### config.mk
export PLATFORM = ihp-sg13g2
export DESIGN_NAME = spi_master_shifter_flat
export DESIGN_NICKNAME = d
export VERILOG_FILES = /design/src/rtl/spi_pkg.sv /design/src/rtl/spi_master_shifter_if.sv /design/src/rtl/spi_clk_div.sv /design/src/rtl/spi_master_shifter.sv /design/src/flat_wrapper.sv
export SDC_FILE = /design/constraint.sdc
export NUM_CORES = 1
export LEC_CHECK = 0
export BUFFER_PORTS_ARGS = -buffer_cell sg13g2_buf_2
export CORE_MARGIN = 20
export CORE_UTILIZATION = 55
export CTS_CLUSTER_DIAMETER = 80
export DETAILED_ROUTE_END_ITERATION = 8
export HOLD_SLACK_MARGIN = 0.15
export PLACE_DENSITY_LB_ADDON = 0.25
export RECOVER_POWER = 100
export SETUP_SLACK_MARGIN = 0.15
export SYNTH_ARGS = -nofsm -noshare
export SYNTH_HDL_FRONTEND = slang
export SYNTH_SLANG_ARGS = --single-unit
### constraint.sdc
create_clock -name clk -period 3 [get_ports clk]
set_input_delay 0.6 -clock clk [delete_from_list [all_inputs] [get_ports clk]]
set_output_delay 0.6 -clock clk [all_outputs]
set_load 0.01 [all_outputs]
### src/rtl/spi_pkg.sv
// Shared SPI types and constants: FSM state encoding, default word width,
// clock-mode descriptor and a counter-width helper.
package spi_pkg;

    localparam int W_SPI_DATA = 32;

    typedef enum logic [1:0] {
        IDLE,
        SETUP,
        SHIFT,
        HOLD
    } spi_state_e;

    typedef struct packed {
        logic cpol;
        logic cpha;
    } spi_mode_t;

    localparam spi_mode_t SPI_MODE0 = '{cpol: 1'b0, cpha: 1'b0};

    // Width of a counter that spans 0..n-1; never narrower than one bit.
    function automatic int cnt_width(input int n);
        return (n > 1) ? $clog2(n) : 1;
    endfunction

endpackage

### src/rtl/spi_master_shifter_if.sv
// Word-level handshake between the CPU-side SPI register file (master)
// and the serial engine (slave).
interface spi_master_shifter_if
    import spi_pkg::*;
#(
    parameter int W_DATA = W_SPI_DATA
);

    logic [W_DATA-1:0] tx_data;
    logic              tx_valid;
    logic              tx_ready;
    logic [W_DATA-1:0] rx_data;
    logic              rx_valid;
    logic              busy;

    modport master (
        output tx_data,
        output tx_valid,
        input  tx_ready,
        input  rx_data,
        input  rx_valid,
        input  busy
    );

    modport slave (
        input  tx_data,
        input  tx_valid,
        output tx_ready,
        output rx_data,
        output rx_valid,
        output busy
    );

endinterface

### src/rtl/spi_clk_div.sv
// Half-period divider for the SPI engine: counts 0..CLK_DIV-1 and flags the
// last count as a tick; a clear restarts the count from zero.
module spi_clk_div
    import spi_pkg::*;
#(
    parameter int CLK_DIV = 4
) (
    input  logic clk,
    input  logic rst,
    input  logic i_clr,
    output logic o_tick
);

    localparam int               W_CNT    = cnt_width(CLK_DIV);
    localparam logic [W_CNT-1:0] CNT_LAST = W_CNT'(CLK_DIV - 1);

    logic [W_CNT-1:0] r_cnt;

    assign o_tick = (r_cnt == CNT_LAST);

    // NOTE: sequential state uses non-blocking assignments so every register
    // samples the values from before the edge, regardless of block order.
    always_ff @(posedge clk or posedge rst) begin
        if (rst) begin
            r_cnt <= '0;
        end else if (i_clr || o_tick) begin
            r_cnt <= '0;
        end else begin
            r_cnt <= r_cnt + W_CNT'(1);
        end
    end

endmodule

### src/rtl/spi_master_shifter.sv
// SPI mode-0 master engine: one MSB-first word per transaction, sclk derived
// from clk by CLK_DIV, received word returned with a one-cycle rx_valid.
module spi_master_shifter
    import spi_pkg::*;
#(
    parameter int W_DATA  = W_SPI_DATA,
    parameter int CLK_DIV = 4
) (
    input  logic                clk,
    input  logic                rst,
    spi_master_shifter_if.slave if_bus,
    output logic                o_sclk,
    output logic                o_mosi,
    output logic                o_cs_n,
    input  logic                i_miso
);

    localparam int               W_BIT    = $clog2(W_DATA) + 1;
    localparam logic [W_BIT-1:0] BIT_LAST = W_BIT'(W_DATA);

    spi_state_e        r_state;
    logic [W_DATA-2:0] r_tx_sr;
    logic [W_DATA-1:0] r_rx_sr;
    logic [W_DATA-1:0] r_rx_data;
    logic [W_BIT-1:0]  r_bit_cnt;
    logic              r_sclk;
    logic              r_mosi;
    logic              r_cs_n;
    logic              r_tx_ready;
    logic              r_rx_valid;
    logic              r_busy;

    logic              w_tick;
    logic              w_accept;
    logic              w_shift_done;
    logic              w_state_exit;
    logic              w_div_clr;
    logic [W_DATA-1:0] w_rx_next;

    assign w_accept     = r_tx_ready && if_bus.tx_valid;
    assign w_shift_done = (r_state == SHIFT) && w_tick && !r_sclk && (r_bit_cnt == BIT_LAST);
    assign w_state_exit = w_accept
                       || (w_tick && ((r_state == SETUP) || (r_state == HOLD)))
                       || w_shift_done;
    // Holding the divider cleared in IDLE makes SETUP always start from zero.
    assign w_div_clr    = (r_state == IDLE) || w_state_exit;
    assign w_rx_next    = {r_rx_sr[W_DATA-2:0], i_miso};

    spi_clk_div #(
        .CLK_DIV (CLK_DIV)
    ) u_clk_div (
        .clk    (clk),
        .rst    (rst),
        .i_clr  (w_div_clr),
        .o_tick (w_tick)
    );

    // NOTE: the shift registers are reset along with the control state, so an
    // aborted transaction leaves no partial word behind.
    always_ff @(posedge clk or posedge rst) begin
        if (rst) begin
            r_state    <= IDLE;
            r_tx_sr    <= '0;
            r_rx_sr    <= '0;
            r_rx_data  <= '0;
            r_bit_cnt  <= '0;
            r_sclk     <= SPI_MODE0.cpol;
            r_mosi     <= 1'b0;
            r_cs_n     <= 1'b1;
            r_tx_ready <= 1'b1;
            r_rx_valid <= 1'b0;
            r_busy     <= 1'b0;
        end else begin
            r_rx_valid <= 1'b0;
            case (r_state)
                IDLE: begin
                    if (w_accept) begin
                        r_tx_sr    <= if_bus.tx_data[W_DATA-2:0];
                        r_mosi     <= if_bus.tx_data[W_DATA-1];
                        r_bit_cnt  <= '0;
                        r_cs_n     <= 1'b0;
                        r_tx_ready <= 1'b0;
                        r_busy     <= 1'b1;
                        r_state    <= SETUP;
                    end
                end
                SETUP: begin
                    // Entering SHIFT is itself the first rising sclk edge.
                    if (w_tick) begin
                        r_sclk    <= ~SPI_MODE0.cpol;
                        r_rx_sr   <= w_rx_next;
                        r_bit_cnt <= r_bit_cnt + W_BIT'(1);
                        r_state   <= SHIFT;
                    end
                end
                SHIFT: begin
                    if (w_tick) begin
                        if (r_sclk) begin
                            r_sclk <= 1'b0;
                            if (r_bit_cnt < BIT_LAST) begin
                                r_mosi  <= r_tx_sr[W_DATA-2];
                                r_tx_sr <= r_tx_sr << 1;
                            end
                        end else if (r_bit_cnt == BIT_LAST) begin
                            r_state <= HOLD;
                        end else begin
                            r_sclk    <= 1'b1;
                            r_rx_sr   <= w_rx_next;
                            r_bit_cnt <= r_bit_cnt + W_BIT'(1);
                        end
                    end
                end
                HOLD: begin
                    if (w_tick) begin
                        r_cs_n     <= 1'b1;
                        r_rx_data  <= r_rx_sr;
                        r_rx_valid <= 1'b1;
                        r_tx_ready <= 1'b1;
                        r_busy     <= 1'b0;
                        r_mosi     <= 1'b0;
                        r_state    <= IDLE;
                    end
                end
                default: begin
                    r_state <= IDLE;
                end
            endcase
        end
    end

    assign if_bus.tx_ready = r_tx_ready;
    assign if_bus.rx_data  = r_rx_data;
    assign if_bus.rx_valid = r_rx_valid;
    assign if_bus.busy     = r_busy;
    assign o_sclk          = r_sclk;
    assign o_mosi          = r_mosi;
    assign o_cs_n          = r_cs_n;

endmodule

### src/flat_wrapper.sv
// flat-port wrapper written by rule: the top's interface ports become plain ports
module spi_master_shifter_flat import spi_pkg::*;
#(
    parameter int W_DATA  = W_SPI_DATA,
    parameter int CLK_DIV = 4
)
  (clk, rst, o_sclk, o_mosi, o_cs_n, i_miso, if_bus_tx_data, if_bus_tx_valid, if_bus_tx_ready, if_bus_rx_data, if_bus_rx_valid, if_bus_busy);
  spi_master_shifter_if #(.W_DATA(W_DATA)) if_bus_i ();
  input  logic clk;
  input  logic rst;
  output logic o_sclk;
  output logic o_mosi;
  output logic o_cs_n;
  input  logic i_miso;
  input wire logic [$bits(if_bus_i.tx_data)-1:0] if_bus_tx_data;
  input wire logic [$bits(if_bus_i.tx_valid)-1:0] if_bus_tx_valid;
  output wire logic [$bits(if_bus_i.tx_ready)-1:0] if_bus_tx_ready;
  output wire logic [$bits(if_bus_i.rx_data)-1:0] if_bus_rx_data;
  output wire logic [$bits(if_bus_i.rx_valid)-1:0] if_bus_rx_valid;
  output wire logic [$bits(if_bus_i.busy)-1:0] if_bus_busy;
  assign if_bus_i.tx_data = if_bus_tx_data;
  assign if_bus_i.tx_valid = if_bus_tx_valid;
  assign if_bus_tx_ready = if_bus_i.tx_ready;
  assign if_bus_rx_data = if_bus_i.rx_data;
  assign if_bus_rx_valid = if_bus_i.rx_valid;
  assign if_bus_busy = if_bus_i.busy;
  spi_master_shifter #(.W_DATA(W_DATA), .CLK_DIV(CLK_DIV)) u_core (.clk(clk), .rst(rst), .if_bus(if_bus_i), .o_sclk(o_sclk), .o_mosi(o_mosi), .o_cs_n(o_cs_n), .i_miso(i_miso));
endmodule
==> results of run 1 <==
==> state kept, by name (all words and copies together), names as in the netlist, 2 cells and up <==
register,cells
u_core.r_tx_sr,31
u_core.u_clk_div.r_cnt,2
u_core.r_rx_sr,32
u_core.if_bus.rx_data,32
u_core.r_bit_cnt,6
u_core.r_state,2
==> metrics by stage <==
| step | worst slack (ns) | area [µm²] |
|---|---|---|
| floorplan | 0.304 | 8660 |
| global placement | 1.24 | 9320 |
| finish | 1.34 | 9630 |
| CTS | 1.41 | 9730 |
| detailed placement | 1.20 | 9320 |
| global route | 1.21 | 9630 |
==> power by group through the flow <==
| stage | Combinational (W) | Sequential, W | Clock, W |
|---|---|---|---|
| after CTS | 0.0000519 | 0.00197 | 0.000748 |
| after floorplan | 0.0000253 | 0.00200 | 0 |
| after detailed placement | 0.0000515 | 0.00199 | 0 |
| final | 0.0000510 | 0.00197 | 0.000728 |
| after global routing | 0.0000563 | 0.00196 | 0.000794 |
| after global placement | 0.0000508 | 0.00199 | 0 |
==> layer usage <==
metal / up-vias / track usage / share of wire
Metal5: - / 0 / 0
Metal1: 1486 / - / -
Metal4: 0 / 0 / 0.0097
Metal2: 1201 / 0.161 / 0.55
Metal3: 20 / 0.101 / 0.44
==> worst min-delay path, cell delays in order, from the launching register on <==
cell	delay [ns]
sg13g2_dfrbpq_1	0.19
sg13g2_nand2_1	0.04
sg13g2_o21ai_1	0.04
==> kinds of logic after synthesis <==
group	Yosys count
compound gates	24
mux	124
simple gates	43
flops	110
xor+xnor	2
buf+inv	28
==> final timing paths <==
path	startpoint	end	slack, ns	cells past startpoint
setup / recovery	u_core.r_bit_cnt[0]	u_core.r_rx_sr[10]	1.34	7
hold / removal	u_core.o_mosi	u_core.o_mosi	0.31	2
setup reg to reg	u_core.r_bit_cnt[0]	u_core.r_rx_sr[10]	1.34	7
hold reg to reg	u_core.o_mosi	u_core.o_mosi	0.31	2
max in group asynchronous	rst	u_core.o_mosi	1.69	5
min in group asynchronous	rst	u_core.r_rx_sr[2]	0.57	2
==> layout by cell type (no fill, tap or decap), types with 3 or more instances in the layout <==
master	netlist	final
sg13g2_buf_8	8	16
sg13g2_a21o_1	3	3
sg13g2_nor2_1	3	4
sg13g2_or3_1	3	3
sg13g2_buf_2	4	34
sg13g2_mux2_1	124	124
sg13g2_nand2b_1	2	3
sg13g2_a22oi_1	4	4
sg13g2_nand3_1	7	7
sg13g2_nor2b_1	3	3
sg13g2_o21ai_1	14	14
sg13g2_buf_1	6	80
sg13g2_inv_1	8	10
sg13g2_dfrbpq_1	110	110
sg13g2_nor3_1	4	4
sg13g2_nand2_1	10	11
==> final cells by class <==
cell class	instances	area, µm²	share of cell area
sequential	110	5390	0.559
clock buffer	17	392	0.0407
inverter	8	43.5	0.00452
multi-input combinational	193	2910	0.302
clock inverter	2	10.9	0.00113
timing repair buffer	114	889	0.0923
==> results, run 1 <==
- The static leakage is 400 nW.
- The completed layout was analyzed and its total power is 0.00275 W.
- In this run, distinct cell masters in the synthesized netlist total 29.
- The number of H-tree branching levels is 4.
- The number of antenna violations at the first check in global routing is 0.
- The routed length per placed instance is 27.8 µm.
- The cell type with the highest aggregate area in the netlist is sg13g2_dfrbpq_1.
- The buffer and inverter count on the worst path is 3.
- The initial core utilization is 0.572.
- After synthesis the cells add up to 8660 µm².
- The antenna cell count is 0.
- The final reports fail on fanout limit.
- The critical path goes through nor4_1 -> nand3_1 -> nand3_1 -> buf_1 -> buf_1 -> buf_1 -> mux2_1.
- The synthesis-to-finish area growth is 11.2%.
- The net count after synthesis is 367.
- The share of the synthesized area in compound gates (AO/OA/AOI/OAI) was 0.0278.
- Synthesis handed over a netlist of 331 instances.
- The worst hold path belongs to the class flop to flop.
- The clock network fraction of total power is 0.265.
- Of the synthesized area, sequential elements account for 0.622.
- Of the total synthesized cell area, the portion taken by XOR and XNOR cells is 0.00335.
- The cell with the most instances after synthesis is sg13g2_mux2_1.
- The number of max-fanout violations in the final report came to 1.
- The share of post-route cells with drive strength above 1 is 0.115.
- Setup violations remaining at the end of the flow were counted as 0.
- The final cycle utilization of the critical path is 0.553.
- The final non-filler cell total is 444.
- The maximum clock skew at final layout is 0.00345 ns.
- The buffer depth of the longest clock path is 2.
- The number of nets with antenna violations after routing is 0.
- The final layout contains 480 nets.
- Max-cap violations in this run came to 0.
- Headroom to the max-slew limit came out at 0.850.
- The core box area is 15200 µm².
- The final cell utilization of the core is 0.636.
- The detailed router's first-iteration violation count is 75.
- For this design, the sink count on the clock tree is 110.
- The number of hold buffers added after CTS was 0.
- The flow ran to the end, but the final reports show violations.
- The via count of the first global-routing pass came to 3097.
- The total overflow left after global routing is 0.
- Clock-pin slew was measured on the worst setup and hold paths at 0.04 ns.
- At the pin with the least slew margin, the transition time is 0.375 ns.
- Setup repair after global routing left no endpoint under its margin.
- Dividing the detail-routed via count by the number of cells gives 6.10.
- The total number of vias is 2707.
- Counting the buffers created by CTS gives 17.
- The number of rows in the core area is 32.
- Of the total synthesized cell area, the portion taken by AND, OR, NAND and NOR gates is 0.0476.
- By count the netlist is led by sg13g2_mux2_1, sg13g2_dfrbpq_1, sg13g2_o21ai_1, sg13g2_nand2_1.
- The highest-delay cell along the critical path is sg13g2_nor4_1.
- The kind of launch point of the worst setup path is a flop.
- The start-to-end type of the worst setup path is flop to flop.
- The floorplan step defined a die boundary enclosing 27400 µm².
- The upper clock frequency limit is 603 MHz.
- The area share of the largest cell type after synthesis is 0.622.
- In this run the worst path has a maximum fanout of 8.
- The number of buffers inserted by post-CTS setup repair is 0.
- In this run, synthesis produced a sequential element count of 110.
- The type of destination of the critical path is a flop.
- After legalization and detailed placement, the total HPWL measured 9460 µm.
- Ranked by total cell area, the synthesized netlist is headed by sg13g2_dfrbpq_1, sg13g2_mux2_1, sg13g2_buf_8, sg13g2_o21ai_1, sg13g2_nand2_1.
- In this run the horizontal extent of the chip is 165 µm.
- The power per cell area is 285 nW/µm².
- The worst path arrival time is 1.88 ns.
- The detailed router put a total of 6750 µm of wire on Metal2.
- Averaged over all synthesized cells, the footprint is 26.2 µm².
- The share of total power dissipated in combinational logic is 0.019.
- For this run, the number of Yosys warnings is 1.
- Of the total power, registers draw 0.716.
- After detailed placement, the design holds a cell count of 425.
- For this run, the total global-route usage over all layers was measured as 0.0638.
- For this design the total switching power over the nets is 0.000350 W.
- The first detailed-routing pass ran for 4 iterations.
- Counting the fill cells in the layout gives 744.
- The dominant delay contributor by cell family on the critical path is buffers and inverters.
- Internal power comes to 0.00239 W.
- For the worst setup path, the data required time is 3.22 ns.
- The weighted congestion at the end of routability-driven global placement is 0.501.
- The portion of synthesized area spent on multiplexers is 0.260.
- Entering global routing, the biggest net connects 17 pins.
- In the synthesized netlist the dominant register cell turns out to be sg13g2_dfrbpq_1.
- In this design, the stage delay of the slowest critical-path cell is 0.28 ns.
- During placement, the flow inserted port buffers numbering 73.
- For this block, the routed nets add up to 12300 µm of wire.
- The number of design rule violations left after detail routing is 0.
- The tap cell count is 0.
- The final hold violation count is 0.
- The final max-slew violation count was 0.
- TritonCTS built the clock tree.
- The minimum period implied by the final worst setup slack is 1.66 ns.
- The cell that appears most often on the critical path is sg13g2_buf_1.
- During I/O placement, the number of pins put on the boundary was 74.
- In this run, post-CTS repair resized a total of 0 instances.
- By area, the combinational part of the netlist is dominated by multiplexers.
- The worst-skew pair later-pin latency is 0.34 ns.
- The clock tree root driver cell is sg13g2_buf_4.
- The Metal4 routed wirelength is 120 µm.
- The chip height is 165 µm.
- The maximum vdd ir drop is 2980 µV.
- Of the total power, the share spent switching nets is 0.127.
- Across all hold checks on the routed design, the worst slack comes to 0.311 ns.
- The routed length on Metal3 is 5460 µm.
- The global-route wire length before repair is 19900 µm.
- For the final routed database, the setup TNS stands at 0 ns.
Power figures use the tool's default switching activity.
==> run 2: changes to the inputs <==
- CORE_UTILIZATION: 55 -> 51
- clock period: 3 -> 1.4 ns (I/O delays scaled with it)
==> run 2 against run 1 <==
Net effect: the flow still finishes with violations (fanout limit); sequential power is 110% higher; register-to-register slack worse by 1.2 ns; clock power is 110% higher; sequential cell count stayed put; total power is 110% higher; design area is 2.1% higher; clock skew hardly changed; core utilization is 2.9 points lower; critical path depth is 2 lower; die area is 5.9% higher.
==> results, run 2 (synthesized netlist as in run 1, its figures left out) <==
- The number of antenna violations at the first check in global routing is 0.
- The critical path contains buffers and inverters numbering 2 combined.
- In this run the number of H-tree levels came out at 4.
- The kind of launch point of the worst setup path is a flop.
- Setup repair after global routing could not meet its margin everywhere.
- The routed wire length is 12800 µm.
- The max capacitance violation total is 0.
- The start-to-end type of the worst setup path is flop to flop.
- The routed length on Metal3 is 5410 µm.
- Summed over all nets, the half-perimeter wirelength after detailed placement is 9690 µm.
- The critical path ends at u_core.r_tx_sr[3].
- The final cell utilization of the core is 0.606.
- Fill cells in the final layout number 818.
- In the layout the commonest cells are sg13g2_mux2_1, sg13g2_dfrbpq_1, sg13g2_buf_1.
- The buffer depth of the longest clock path is 2.
- Entering global routing, the biggest net connects 17 pins.
- The mean number of vias per cell is 5.98.
- The number of setup violations in the final report is 0.
- For this design the top-level I/O count stands at 74.
- The cell area after layout is 9840 µm².
- VDD sags by at most 7180 µV.
- The most critical setup path has its startpoint at u_core.r_state[0].
- Of all nets on the critical path, the largest fanout is 8.
- For this block, the initial DRC count from the detailed router was 91.
- Along the worst hold path, the cell count comes to 3.
- The headroom to the max-slew limit is 0.879.
- Dividing the detail-routed wire length by the instance count gives 27.8 µm.
- The dominant delay contributor by cell family on the critical path is buffers and inverters.
- The multi-input logic area is 2920 µm².
- Counting the buffers created by CTS gives 17.
- The die width is 170 µm.
- After the last flow step, the layout net total stands at 496.
- The final hold violation count is 0.
- The final max-slew violation count came to 0.
- The floorplan step set the die height to 170 µm.
- The count of nets left with antenna violations once routing finished came out at 0.
- The Metal4 routed wirelength is 73 µm.
- The worst reg-to-reg setup slack is 0.14 ns.
- The static leakage is 459 nW.
- The count of TritonRoute iterations in the first routing pass is 4.
- The highest-delay cell along the critical path is sg13g2_buf_1.
- The initial core utilization is 0.534.
- Registers take 5390 µm².
- The checks that failed: fanout limit.
- The number of gates on the worst path with buffers counted is 5.
- The reg-to-reg critical path startpoint is u_core.r_state[0].
- The global-route wire length before repair is 19900 µm.
- The number of design rule violations left after detail routing is 0.
- The die outline area is 29000 µm².
- The overall power after layout is 0.00589 W.
- The stage delay of the slowest cell on the critical path is 0.25 ns.
- The antenna cell count is 0.
- The most common cell after layout, fill and taps aside is sg13g2_mux2_1.
- The worst path arrival time is 1.47 ns.
- The standard cell area after detailed placement is 9440 µm².
- The total global-route track usage is 0.0604.
- Walking the worst path, the cells encountered are nand2b_1 -> buf_1 -> buf_1 -> mux2_1 -> mux2_1.
- Buffers placed on the I/O ports in this run total 73.
- After detailed routing, the wire length on Metal2 is 7300 µm.
- The area growth from synthesis to layout is 13.6%.
- The worst hold path belongs to the class primary input to flop.
- The worst path in the final design needs a cycle of 1.26 ns, including I/O delays and setup.
- The final global-route overflow total is 0.
- The type of destination of the critical path is a flop.
- At the pin with the least slew margin, the transition time is 0.303 ns.
- For this floorplan the total number of well-tap instances is 0.
- Based on the critical path, the design can be clocked at up to 795 MHz.
- The tree is rooted in a sg13g2_buf_4.
- The endpoint identified for the worst register-to-register timing path is u_core.r_tx_sr[3].
- The final cycle utilization of the critical path is 0.899.
- In the final layout, the share of cells above drive strength 1 is 0.135.
- The number of sinks driven by the clock tree is 110.
- The core box area is 16200 µm².
- The total number of vias is 2752.
- The weighted congestion at the end of routability-driven global placement is 0.493.
- The via count of the first global-routing pass is 3108.
- The number of rows in the core area is 33.
- The flow ran to the end, but the final reports show violations.
- At the worst endpoint, the required time is 1.62 ns.
- Between clock sinks in the finished design, the worst skew comes to 0.00343 ns.
- The power per cell area is 599 nW/µm².
- The clock tree from TritonCTS is built.
- After clock tree synthesis, the clock-pin slew on the worst setup and hold paths is 0.04 ns.
- At the later pin of the worst-skew pair, clock insertion delay measures 0.33 ns.
- The number of max-fanout violations in the final report is 1.
- The number of cells on the worst reg-to-reg path is 5.
- The final setup TNS is 0 ns.
==> run 2: where the power goes <==
part | switching, W | total (W) | internal, W
Sequential | 0.000000628 | 0.00421 | 0.00421
Clock | 0.000697 | 0.00156 | 0.000866
Combinational | 0.0000585 | 0.000115 | 0.0000562
Total | 0.000756 | 0.00589 | 0.00514
==> run 2: metrics by stage <==
stage | setup WS (ns) | hold WS (ns) | instances
final | 0.142 | 0.188 | 460
after global routing | 0.0767 | 0.163 | 460
after CTS | 0.154 | 0.174 | 456
after detailed placement | 0.142 | 0.293 | 435
after global placement | 0.166 | 0.292 | 435
after floorplan | 0.337 | 0.276 | 331
==> run 2: layer usage <==
metal   GRT usage  vias to the layer above  part of all wire
Metal1          -                     1521                 -
Metal2      0.154                     1212              0.57
Metal3     0.0946                       19              0.42
Metal4          0                        0            0.0057
Metal5          0                        -                 0
==> run 2: what timing repair did <==
action,CTS,global route
resized for setup,0,9
setup endpoints to repair,0,75
hold buffers,2,0
setup buffers,0,4
hold endpoints to repair,2,0
==> run 2: worst min-delay path by stage <==
stage	from	endpoint
2_1_floorplan	u_core.u_clk_div.r_cnt[0]	u_core.u_clk_div.r_cnt[0]
3_3_place_gp	u_core.o_mosi	u_core.o_mosi
3_5_place_dp	u_core.o_mosi	u_core.o_mosi
4_1_cts	if_bus_tx_data[31]	u_core.o_mosi
5_1_grt	if_bus_tx_data[31]	u_core.o_mosi
6_report	if_bus_tx_data[31]	u_core.o_mosi
==> run 2: cell type report <==
cell class | count | area share
Sequential cell | 110 | 0.548
Multi-Input combinational cell | 193 | 0.297
Timing Repair Buffer | 130 | 0.110
Clock buffer | 17 | 0.0398
Inverter | 8 | 0.00443
Clock inverter | 2 | 0.00111
==> run 2: worst min-delay path, stage by stage <==
cell and delay [ns]:
sg13g2_buf_2 0.06, sg13g2_a22oi_1 0.08, sg13g2_o21ai_1 0.06
==> run 3: changes to the inputs <==
- ABC_AREA: unset -> 1
==> run 3 against run 2 <==
Net effect: sequential power increased by 46%; clock-buffer cell count unchanged; clock power about the same; sequential cell count unchanged; first-iteration DRC count increased by 53%; critical path type unchanged; via count increased by 37%; largest cell class unchanged; final cell count increased by 44%; register-to-register slack about the same; routed wire length increased by 13%; sequential share of layout area decreased by 2.2 points; die area increased by 1.0%; the flow still finishes with violations (fanout limit).
==> results, run 3 <==
- The flow ran to the end, but the final reports show violations.
- The checks that failed: fanout limit.
- Row generation in the floorplan step produced 34 rows.
- The tree built by TritonCTS fans out to 110 sinks.
- Clock skew on the completed layout was measured at 0.00336 ns.
- The start-to-end type of the worst setup path is flop to flop.
- In the synthesized netlist the dominant register cell turns out to be sg13g2_dfrbpq_1.
- Setup repair after global routing could not meet its margin everywhere.
- The global-route wire length before repair is 22600 µm.
- The required time of the critical path is 1.60 ns.
- The die covers 29300 µm².
- After clock tree synthesis, the clock-pin slew on the worst setup and hold paths is 0.04 ns.
- During tapcell insertion the tool placed 0 well taps.
- The largest net degree at the start of global routing is 17.
- The Metal4 routed wirelength is 270 µm.
- The number of buffers created by CTS is 17.
- The chip height is 171 µm.
- The count of cell types in the netlist is 26.
- The power per cell area is 1030 nW/µm².
- TritonCTS built the clock tree.
- The top routing layer in use is Metal4.
- The maximum vdd ir drop is 15100 µV.
- The number of H-tree branching levels is 4.
- The weighted congestion at the end of routability-driven global placement is 0.495.
- The type of destination of the critical path is a flop.
- Summed over all layers, the routed wires come to 14400 µm.
- Among all cell types in the netlist, the one instantiated most often is sg13g2_dfrbpq_1.
- The number of ports placed on the die boundary is 74.
- The mean number of vias per cell is 5.66.
- Dividing the synthesized area by the synthesized cell count gives 17.5 µm².
- The type of the most critical hold path is primary input to flop.
- The share of the Yosys chip area taken by registers is 0.614.
- The routed length on Metal3 is 6490 µm.
- In the routed design, unresolved DRC markers number 0.
- In this run the worst path has a maximum fanout of 8.
- By count the netlist is led by sg13g2_dfrbpq_1, sg13g2_o21ai_1, sg13g2_nand2_1, sg13g2_nor2_1, sg13g2_inv_1.
- Adding up every negative setup slack in the final design gives 0 ns.
- Measured along the x axis, the die boundary spans 171 µm.
- Once detail routing completed, the nets flagged for antenna violations numbered 0.
- For this configuration, the core starts out at a cell density of 0.521.
- The largest total area in the synthesized netlist belongs to sg13g2_dfrbpq_1.
- The area growth from synthesis to layout is 16.7%.
- The number of antenna violations at the first check in global routing is 0.
- The number of synthesis warnings is 1.
- The cell area after layout is 10200 µm².
- The worst setup path is launched from a flop.
- After detailed routing, the average wire length per cell comes to 21.8 µm.
- The clock reaches the later pin of the worst-skew pair after 0.34 ns.
- The net count after synthesis is 539.
- After synthesis the cells add up to 8780 µm².
- The static leakage is 465 nW.
- The Metal2 wire length is 7690 µm.
- The final cycle utilization of the critical path is 0.901.
- Once routing completed, OpenROAD measured the worst setup slack at 0.139 ns.
- The transition at the pin with the smallest max-transition slack is 0.231 ns.
- The core box area is 16800 µm².
- The placed wire-length estimate after detailed placement is 11100 µm.
- The total global-route track usage is 0.0670.
- The final global-route overflow total is 0.
- After synthesis the netlist holds a flip-flop and latch count of 110.
- The number of max-fanout violations in the final report is 1.
- After the first detailed-routing iteration, the DRC count stood at 139.
- The library cell used most frequently in the layout, excluding fill and tap cells, is sg13g2_buf_1.
- Once layout is complete, the utilization of the core stands at 0.608.
- Leaving out fill and tap cells, the most frequent cells in the layout are sg13g2_buf_1, sg13g2_dfrbpq_1, sg13g2_o21ai_1.
- After synthesis, the cell types taking the most area are sg13g2_dfrbpq_1, sg13g2_o21ai_1, sg13g2_nand2_1, sg13g2_a21oi_1, sg13g2_nor2_1.
- Based on the critical path, the design can be clocked at up to 793 MHz.
- The number of nets in the finished design is 700.
- In this run the clock root is driven by a sg13g2_buf_4.
- The area share of the largest cell type after synthesis is 0.614.
- The final max-slew violation count came to 0.
- The number of setup violations in the final report is 0.
- The tool flagged a number of max-cap violations equal to 0.
- In the final layout, the share of cells above drive strength 1 is 0.128.
- The filler cells instantiated in the layout total 910.
- The overall power after layout is 0.0106 W.
- The minimum period implied by the final worst setup slack is 1.26 ns.
- The placed instances occupy a cell area of 9740 µm².
- The antenna cell count is 0.
- No sink is reached through more buffers than the 2 on the longest clock path.
- At the placement stage, the worst setup path has a slack of 0.0626 ns.
- The post-synthesis instance total is 503.
- Headroom to the max-slew limit came out at 0.908.
- The worst path arrival time is 1.46 ns.
- The pre-antenna-repair detailed-routing pass consisted of 4 iterations.
- The via count of the first global-routing pass is 3819.
- The final hold violation count is 0.
- For this block, the via count after detailed routing is 3758.
- The count of buffers added on input and output ports is 73.
[run 3: cell type report]
type                       instances  area, µm²  share of cell area
multi-input combinational        319       2720               0.266
clock inverter                     2       10.9             0.00106
inverter                          45        259              0.0253
clock buffer                      17        392              0.0382
timing repair buffer             171       1470               0.144
sequential                       110       5390               0.526
[run 3: metal layers]
metal / up-vias / track usage
Metal1: 2042 / -
Metal2: 1656 / 0.166
Metal3: 60 / 0.109
Metal4: 0 / 0
Metal5: - / 0
[run 3: where the power goes]
part | internal (W) | switching (W) | total, W
Sequential | 0.00577 | 0.000364 | 0.00614
Combinational | 0.00123 | 0.00160 | 0.00283
Clock | 0.000867 | 0.000715 | 0.00158
Total | 0.00787 | 0.00268 | 0.0106
[run 3: kinds of logic after synthesis]
group / Yosys count / share of synthesized area
compound gates: 144 / 0.150
flops: 110 / 0.614
xor+xnor: 1 / 0.00165
simple gates: 173 / 0.156
buf+inv: 74 / 0.0765
mux: 1 / 0.00207
[run 3: critical path: stages (launching register included)]
cell	delay [ns]
sg13g2_dfrbpq_1	0.19
sg13g2_nand2_2	0.07
sg13g2_buf_4	0.09
sg13g2_buf_1	0.07
sg13g2_nor2_1	0.16
sg13g2_nand2_2	0.20
sg13g2_buf_8	0.13
sg13g2_buf_2	0.11
sg13g2_o21ai_1	0.10
[run 3: path summary, 6_finish.rpt]
path                                           start  slack, ns                         to  cells after the start
max                        u_core.u_clk_div.r_cnt[1]       0.14         u_core.r_rx_sr[14]                      8
min                               if_bus_tx_data[23]       0.17         u_core.r_tx_sr[23]                      3
max reg2reg                u_core.u_clk_div.r_cnt[1]       0.14         u_core.r_rx_sr[14]                      8
min reg2reg                u_core.u_clk_div.r_cnt[0]       0.27  u_core.u_clk_div.r_cnt[0]                      1
max in group asynchronous                        rst       0.23          u_core.r_rx_sr[2]                      5
min in group asynchronous                        rst       0.62         u_core.r_rx_sr[23]                      3
[run 3: stage by stage]
step                      instances  hold WS, ns
after floorplan                 503        0.257
after global placement          626        0.268
after detailed placement        628        0.277
after CTS                       650        0.157
after global routing            664        0.153
final                           664        0.175
[run 3: repair_timing]
| action | CTS | global route |
|---|---|---|
| setup buffers | 1 | 13 |
| gates resized for setup | 1 | 22 |
| hold endpoints to repair | 2 | 1 |
| setup endpoints to repair | 32 | 53 |
| hold buffers | 2 | 1 |
| pin swaps | 1 | 6 |
